[src/rtl/guess_game_ctrl.sv]
// Round sequencer for the binary guessing game: latches a pseudo-random value,
// blinks it on the LEDs, takes up to MAX_TRIES guesses and reports win or loss.
module guess_game_ctrl #(
  parameter int BLINK_TICKS = 4,
  parameter int SHOW_BLINKS = 3,
  parameter int MAX_TRIES   = 3
) (
  input  logic       clk,
  input  logic       reset,
  input  logic       start,
  input  logic       submit,
  input  logic [3:0] guess,
  output logic [3:0] system_val,
  output logic       show_en,
  output logic       hint_high,
  output logic       hint_low,
  output logic [1:0] tries_left,
  output logic       win,
  output logic       lose,
  output logic [2:0] state_dbg
);

  localparam int BW = (BLINK_TICKS > 1) ? $clog2(BLINK_TICKS) : 1;
  localparam int HW = $clog2(2 * SHOW_BLINKS + 1);

  localparam logic [BW-1:0] BLINK_LAST = BW'(BLINK_TICKS - 1);
  localparam logic [HW-1:0] HALF_LAST  = HW'(2 * SHOW_BLINKS);
  localparam logic [1:0]    TRIES_INIT = 2'(MAX_TRIES);

  typedef enum logic [2:0] {
    S_IDLE  = 3'd0,
    S_SHOW  = 3'd1,
    S_GUESS = 3'd2,
    S_WIN   = 3'd3,
    S_LOSE  = 3'd4
  } state_e;

  state_e          state_q, state_d;
  logic [3:0]      entropy_q, entropy_d;
  logic [BW-1:0]   blink_q, blink_d;
  logic [HW-1:0]   half_q, half_d;
  logic [3:0]      val_q, val_d;
  logic            show_q, show_d;
  logic            hh_q, hh_d;
  logic            hl_q, hl_d;
  logic [1:0]      tries_q, tries_d;
  logic            win_q, win_d;
  logic            lose_q, lose_d;
  logic            start_round;

  always_ff @(posedge clk or posedge reset) begin
    if (reset) begin
      state_q   <= S_IDLE;
      entropy_q <= 4'd0;
      blink_q   <= '0;
      half_q    <= '0;
      val_q     <= 4'd0;
      show_q    <= 1'b0;
      hh_q      <= 1'b0;
      hl_q      <= 1'b0;
      tries_q   <= 2'd0;
      win_q     <= 1'b0;
      lose_q    <= 1'b0;
    end else begin
      state_q   <= state_d;
      entropy_q <= entropy_d;
      blink_q   <= blink_d;
      half_q    <= half_d;
      val_q     <= val_d;
      show_q    <= show_d;
      hh_q      <= hh_d;
      hl_q      <= hl_d;
      tries_q   <= tries_d;
      win_q     <= win_d;
      lose_q    <= lose_d;
    end
  end

  // start and submit are one-cycle pulses with no handshake back; a pulse is
  // acted on only in the states that accept it and is otherwise dropped.
  always_comb begin
    state_d     = state_q;
    entropy_d   = entropy_q + 4'd1;
    blink_d     = blink_q;
    half_d      = half_q;
    val_d       = val_q;
    show_d      = show_q;
    hh_d        = hh_q;
    hl_d        = hl_q;
    tries_d     = tries_q;
    win_d       = win_q;
    lose_d      = lose_q;
    start_round = 1'b0;

    case (state_q)
      S_IDLE, S_WIN, S_LOSE: begin
        start_round = start;
      end

      S_SHOW: begin
        if (blink_q == BLINK_LAST) begin
          blink_d = '0;
          show_d  = ~show_q;
          half_d  = half_q + HW'(1);
          if (half_d == HALF_LAST) begin
            state_d = S_GUESS;
            show_d  = 1'b0;
          end
        end else begin
          blink_d = blink_q + BW'(1);
        end
      end

      S_GUESS: begin
        show_d = 1'b0;
        if (submit) begin
          if (guess == val_q) begin
            state_d = S_WIN;
            win_d   = 1'b1;
            hh_d    = 1'b0;
            hl_d    = 1'b0;
            show_d  = 1'b1;
          end else begin
            hh_d = (guess > val_q);
            hl_d = (guess < val_q);
            if (tries_q > 2'd1) begin
              tries_d = tries_q - 2'd1;
            end else begin
              // Last try spent: reveal the value and stop accepting guesses.
              tries_d = 2'd0;
              state_d = S_LOSE;
              lose_d  = 1'b1;
              show_d  = 1'b1;
            end
          end
        end
      end

      default: begin
        state_d = S_IDLE;
        show_d  = 1'b0;
        hh_d    = 1'b0;
        hl_d    = 1'b0;
        tries_d = 2'd0;
        win_d   = 1'b0;
        lose_d  = 1'b0;
      end
    endcase

    // The entropy sample is the counter value seen on the start cycle itself.
    if (start_round) begin
      state_d = S_SHOW;
      val_d   = entropy_q;
      tries_d = TRIES_INIT;
      hh_d    = 1'b0;
      hl_d    = 1'b0;
      win_d   = 1'b0;
      lose_d  = 1'b0;
      show_d  = 1'b1;
      blink_d = '0;
      half_d  = '0;
    end
  end

  assign system_val = val_q;
  assign show_en    = show_q;
  assign hint_high  = hh_q;
  assign hint_low   = hl_q;
  assign tries_left = tries_q;
  assign win        = win_q;
  assign lose       = lose_q;
  assign state_dbg  = state_q;

endmodule
[config.mk]
export PLATFORM = ihp-sg13g2
export DESIGN_NAME = guess_game_ctrl
export DESIGN_NICKNAME = d
export VERILOG_FILES = /design/src/rtl/guess_game_ctrl.sv
export SDC_FILE = /design/constraint.sdc
export NUM_CORES = 1
export LEC_CHECK = 0
export BUFFER_PORTS_ARGS = -buffer_cell sg13g2_buf_2
export CAP_MARGIN = 20
export CORE_MARGIN = 17
export CORE_UTILIZATION = 40
export DETAILED_ROUTE_END_ITERATION = 8
export PLACE_DENSITY_LB_ADDON = 0.2
export SYNTH_ARGS = -nofsm -noshare
export SYNTH_HDL_FRONTEND = slang
export SYNTH_SLANG_ARGS = --single-unit
export TNS_END_PERCENT = 100
[constraint.sdc]
create_clock -name clk -period 1.04 [get_ports clk]
set_input_delay 0.208 -clock clk [delete_from_list [all_inputs] [get_ports clk]]
set_output_delay 0.208 -clock clk [all_outputs]
set_load 0.05 [all_outputs]
==> results.md, run 1 <==
- CP max FO: 6
- Die X: 111 um
- Metal4 WL: 149 um
- Worst-margin pin slew: 0.232 ns
- Synthesized netlist net count: 153
- Largest net degree at the start of global routing: 9
- Final worst setup slack: -0.0264 ns
- Metal3 wire length: 1.71 mm
- Hold crit path type: reg2reg
- Hold EP: entropy_q[3]$_DFF_PP0_
- Fill count: 315
- Wire length per cell: 21.7 um
- Crit end category: flip-flop
- Leak: 183 nW
- Most common cell in the netlist: dfrbpq_1
- Fmax: 0.938 GHz
- Max-fanout violation count: 0
- Initial Util: 42.8%
- Clock Path Buffers: 2
- First-pass GRT wire length: 6.48 mm
- Relative slew margins: 90.7%
- Initial antenna violation count: 0
- Total wire length: 4.23 mm
- Cell area after layout: 2810 um^2
- Leading area contributor after synthesis: dfrbpq_1
- Area after DPL: 2630 um^2
- DP HPWL: 3.21 mm
- Die height: 111 um
- Reg2Reg Launch Point: state_dbg[1]$_DFFE_PP0P_
- Worst skew pair latency: 0.19 ns
- R2R Path End: state_dbg[1]$_DFFE_PP0P_
- Flop-to-flop setup slack: -0.03 ns
- Post-synthesis sequential area ratio: 48.0%
- Detail Route Antenna Nets: 0
- Pre-CTS WS: -0.0319 ns
- Total GRT Usage: 4.83%
- Core ar.: 5480 um^2
- Routed via count divided by cell count: 6.00
- Num tapcells: 0
- # IOs: 22
- Multiplexer share of the synthesized area: 3.09%
- Largest family of logic cells by synthesized area: simple AND/OR/NAND/NOR gates
- Worst-path clk slew: 0.04 ns
- CTS tree: built
- Row count: 19
- Synthesis-to-finish area growth: 19.5%
- Final layout net count: 202
- Final worst path period share: 103%
- Netlist cell types: 32
- Complex-gate fraction of the synthesized area: 11.7%
- Simple-Gate Fraction of Synth Area: 24.4%
- RSZ-0062 raised after global routing: yes
- Top post-synthesis cells by area: dfrbpq_1, nand2_1, o21ai_1
- Mean area per synthesized cell: 16.2 um^2
- Share of cells above drive strength 1: 25.1%
- Final Critical Period: 1.07 ns
- Vias: 1170
- Synth Instances: 145
- H-Tree Depth: 2
- Synth top cells by count: dfrbpq_1, nand2_1, inv_1
- Hold Fails Final Rpt: 0
- Clock Sink Count: 23
- R2r worst-path depth: 6
- Syn Std Cell Area: 2350 um^2
- Clock tree root buffer cell: buf_4
- Number of synthesis warnings: 1
- Max_cap viols: 0
- Ant. Diodes: 0
- DR pass1 iterations: 4
- Flops & latches, synth: 23
- Residual DRC count: 0
- Violated checks: negative setup slack
- Clock Skew: 0.00369 ns
- Post-synthesis xor/xnor area fraction: 5.56%
- Setup TNS Final: -0.0530 ns
- Total CTS buffers: 5
- HP Start: entropy_q[3]$_DFF_PP0_
- 1st-iter DRT viols: 70
- WS Path Type: reg2reg
- Wl on Metal2: 2.36 mm
- Critical path data arrival time: 1.13 ns
- Area share of the largest cell type after synthesis: 48.0%
- IR drop worst, VDD: 11700 uV
- Hold path cells: 1
- Total die area: 12200 um^2
- CP Data Required Time: 1.10 ns
- Number of global-route vias before repair: 1129
- Hold buffers post-CTS: 0
- Startpoint Class: flip-flop
- Grt ovf: 0
- Placer congestion estimate: 0.447
- Final setup viols: 3
- Power Dens Cells: 1420 nW/um^2
- IO Port Bufs: 21
- Slew Viols, Final: 0
- Status: finished, violations left
- Prevailing post-synth register cell: dfrbpq_1
==> per-stage QoR <==
step	total power (W)	instances	utilization [%]	hold slack, ns
floorplan	0.00304	145	-	0.260
global placement	0.00345	180	48.1	0.273
detailed placement	0.00348	180	48.1	0.273
CTS	0.00389	189	49.9	0.286
global route	0.00419	195	51.2	0.294
finish	0.00397	195	51.2	0.283
==> sequential cells by signal, indices dropped and copies added, names as in the netlist <==
name,count
hint_low,1
half_q,3
system_val,4
entropy_q,4
show_en,1
state_dbg,3
blink_q,2
lose,1
hint_high,1
win,1
tries_left,2
==> final cells by class <==
cell class	instances	area [um^2]	area share, %
repair buffers	47	423	15.1
clock buffers	7	87.1	3.10
inverters	15	83.5	2.98
flip-flops and latches	23	1140	40.6
multi-input cells	102	1070	38.1
clock inverters	1	5.44	0.194
==> worst max-delay path, cell delays in order, from the launching register on <==
cell      delay [ns]
dfrbpq_2        0.23
buf_8           0.09
nand2_2         0.06
and3_1          0.11
nor4_2          0.24
nand2b_1        0.13
nand3_1         0.08
==> routing by layer <==
| metal | global-route usage (%) | up-vias | part of all wire [%] |
|---|---|---|---|
| Metal1 | - | 604 | - |
| Metal2 | 13.1 | 528 | 56 |
| Metal3 | 7.04 | 36 | 40 |
| Metal4 | 0 | 2 | 3.5 |
| Metal5 | 0 | - | 0.24 |
==> what timing repair did <==
item | 4_1_cts | 5_1_grt
resized for setup | 0 | 4
pin swaps | 1 | 9
endpoints found under the setup margin | 3 | 17
hold endpoints to repair | 0 | 0
setup buffers | 1 | 6
==> report_power, final <==
group / switching (W) / internal, W / total [W]
registers: 0.000172 / 0.00160 / 0.00177
clock network: 0.000192 / 0.000202 / 0.000394
logic: 0.00107 / 0.000735 / 0.00180
==> worst max-delay path by stage <==
stage,startpoint,end,slack (ns),depth (start not counted)
floorplan,system_val[2]$_DFFE_PP0P_,tries_left[0]$_DFFE_PP0P_,0.002,6
global route,state_dbg[1]$_DFFE_PP0P_,state_dbg[1]$_DFFE_PP0P_,-0.09,6
finish,state_dbg[1]$_DFFE_PP0P_,state_dbg[1]$_DFFE_PP0P_,-0.03,6
detailed placement,start,state_dbg[0]$_DFFE_PP0P_,-0.03,6
global placement,start,state_dbg[0]$_DFFE_PP0P_,0.02,6
CTS,state_dbg[1]$_DFFE_PP0P_,state_dbg[1]$_DFFE_PP0P_,0.002,6
==> layout by cell type, fill, tap and decap left out, drive strengths merged, types with 5 or more instances in the layout <==
cell    instances
dfrbpq         23
buf            54
nor3            5
nand2          16
nand3           5
xnor2           7
inv            16
a21oi           9
nor2            9
nand2b          8
o21ai          12
==> logic make-up (layout without fill, tap and decap cells) <==
logic type / Yosys count / count (layout)
and+or+nand+nor: 61 / 61
DFF: 23 / 23
buffers and inverters: 20 / 70
muxes: 4 / 4
xor gates and xnor gates: 9 / 9
AOI/OAI and AO/OA: 28 / 28
Note: power is estimated with default switching activity, not from simulation.
==> run 2: changes to the inputs <==
--- a/config.mk
+++ b/config.mk
@@ -5,6 +5,7 @@
 export SDC_FILE = /design/constraint.sdc
 export NUM_CORES = 1
 export LEC_CHECK = 0
+export ABC_AREA = 1
 export BUFFER_PORTS_ARGS = -buffer_cell sg13g2_buf_2
 export CAP_MARGIN = 20
 export CORE_MARGIN = 17
==> results.md, run 2 <==
- Critical path data arrival time: 1.03 ns
- Hold buffers post-CTS: 0
- Seq pwr share: 49.6%
- Clock Path Buffers: 2
- Pint: 0.00230 W
- RSZ-0062 raised after global routing: yes
- Most common cell after layout, fill and taps aside: nand2_1
- Commonest non-fill, non-tap cells in the layout: nand2_1, inv_1, buf_2
- Hold crit path type: in2async
- Relative slew margins: 90.5%
- Vias: 982
- CP peak stage delay: 0.22 ns
- Clock Sink Count: 23
- Number of global-route vias before repair: 1008
- Pre-CTS WS: 0.0404 ns
- Total CTS buffers: 5
- Final layout net count: 188
- Flops & latches, synth: 23
- Crit path max-delay family: simple AND/OR/NAND/NOR gates
- Clk network pwr share: 10.2%
- IO Port Bufs: 21
- Metal4 WL: 22 um
- CP Data Required Time: 1.11 ns
- Max-fanout violation count: 0
- Num tapcells: 0
- 1st-iter DRT viols: 33
- Slew Viols, Final: 0
- Clock tree root buffer cell: buf_4
- Final worst path period share: 91.6%
- Total wire length: 3.45 mm
- Fmax: 1.05 GHz
- Synthesized netlist net count: 153
- Mean area per synthesized cell: 14.8 um^2
- Initial antenna violation count: 0
- Slowest library cell on the worst path: dfrbpq_2
- Leak: 168 nW
- Wire length per cell: 19.3 um
- Synth Instances: 145
- Switch share: 36.9%
- Worst path cell trace: inv_4 > nor3_2 > nand2_2 > buf_2 > o21ai_1 > nor2_1 > a21oi_1
- Row count: 18
- DR pass1 iterations: 4
- CP max FO: 5
- Routed via count divided by cell count: 5.49
- Leading area contributor after synthesis: dfrbpq_1
- WS Path Type: reg2reg
- Largest net degree at the start of global routing: 9
- Fill count: 292
- Synth top cells by count: nand2_1, dfrbpq_1, inv_1
- Syn Std Cell Area: 2150 um^2
- Detail Route Antenna Nets: 0
- Die X: 107 um
- Area after DPL: 2370 um^2
- IR drop worst, VDD: 10500 uV
- # IOs: 22
- Final Critical Period: 0.952 ns
- Final setup viols: 0
- Clock Skew: 0.00477 ns
- Number of synthesis warnings: 1
- Placer congestion estimate: 0.454
- Wl on Metal2: 1.92 mm
- Final worst setup slack: 0.0875 ns
- Total die area: 11500 um^2
- Startpoint Class: flip-flop
- Status: finished, final reports clean
- Grt ovf: 0
- Prevailing post-synth register cell: dfrbpq_1
- Top post-synthesis cells by area: dfrbpq_1, nand2_1, inv_1
- CTS tree: built
- Share of cells above drive strength 1: 27.4%
- Hold Fails Final Rpt: 0
- Post-synthesis sequential area ratio: 52.4%
- Total GRT Usage: 4.60%
- Worst-margin pin slew: 0.237 ns
- Most common cell in the netlist: nand2_1
- Metal3 wire length: 1.51 mm
- First-pass GRT wire length: 5.57 mm
- Cell area after layout: 2480 um^2
- Residual DRC count: 0
- H-Tree Depth: 2
- Worst-path clk slew: 0.04 ns
- Ant. Diodes: 0
- Synthesis-to-finish area growth: 15.1%
- DP HPWL: 2.75 mm
- CP Buf/Inv Count: 2
- Die height: 107 um
- Worst skew pair latency: 0.19 ns
- Crit end category: flip-flop
- Netlist cell types: 23
- Power Dens Cells: 1470 nW/um^2
- Max_cap viols: 0
- Area share of the largest cell type after synthesis: 52.4%
- Core ar.: 4960 um^2
- Logic pwr share: 40.2%
- Initial Util: 43.3%
- Psw: 0.00135 W
## run 2: repair_timing
action	in CTS	in global routing
setup buffers	0	3
endpoints found under the setup margin	0	10
endpoints found under the hold margin	0	0
resized for setup	0	4
## run 2: power by group through the flow
stage | clock, W | sequential [W] | combinational, W
6_report | 0.000372 | 0.00181 | 0.00147
5_1_grt | 0.000422 | 0.00184 | 0.00162
4_1_cts | 0.000383 | 0.00181 | 0.00144
3_5_place_dp | 0 | 0.00182 | 0.00144
3_3_place_gp | 0 | 0.00181 | 0.00143
2_1_floorplan | 0 | 0.00214 | 0.000745
## run 2: logic make-up after synthesis
group / synth area share (%)
and+or+nand+nor: 27.7
muxes: 0.843
xor gates and xnor gates: 2.02
AOI/OAI and AO/OA: 9.78
buffers and inverters: 7.25
DFF: 52.4
## run 2: layer usage
layer   track usage (%)  share of wire (%)
Metal2             12.2                 56
Metal3             6.88                 44
Metal4                0               0.64
Metal5                0                  0
## run 2: metrics by stage
| step | hold slack (ns) | setup TNS (ns) | cells | utilization, % | total power [W] |
|---|---|---|---|---|---|
| final | 0.255 | 0 | 179 | 49.9 | 0.00365 |
| after floorplan | 0.261 | 0 | 145 | - | 0.00289 |
| after CTS | 0.250 | 0 | 176 | 49.3 | 0.00363 |
| after global routing | 0.248 | -0.0183 | 179 | 49.9 | 0.00388 |
| after detailed placement | 0.280 | 0 | 170 | 47.7 | 0.00326 |
| after global placement | 0.275 | 0 | 170 | 47.7 | 0.00324 |
## run 2: worst paths after layout
check                                         start                   endpoint  slack (ns)  depth (start not counted)
setup / recovery           state_dbg[1]$_DFFE_PP0P_  tries_left[0]$_DFFE_PP0P_        0.09                          7
hold / removal                                reset  system_val[0]$_DFFE_PP0P_        0.25                          2
setup reg to reg           state_dbg[1]$_DFFE_PP0P_  tries_left[0]$_DFFE_PP0P_        0.09                          7
hold reg to reg                    lose$_DFFE_PP0P_           lose$_DFFE_PP0P_        0.29                          2
max in group asynchronous                     reset     entropy_q[3]$_DFF_PP0_        0.48                          3
min in group clk                   lose$_DFFE_PP0P_           lose$_DFFE_PP0P_        0.29                          2
## run 2: layout make-up
class | count | area, um^2 | share of cell area, %
timing repair buffer | 29 | 250 | 10.1
inverter | 25 | 147 | 5.93
clock buffer | 5 | 72.6 | 2.93
sequential | 23 | 1130 | 45.7
multi-input combinational | 96 | 869 | 35.1
clock inverter | 1 | 5.44 | 0.220
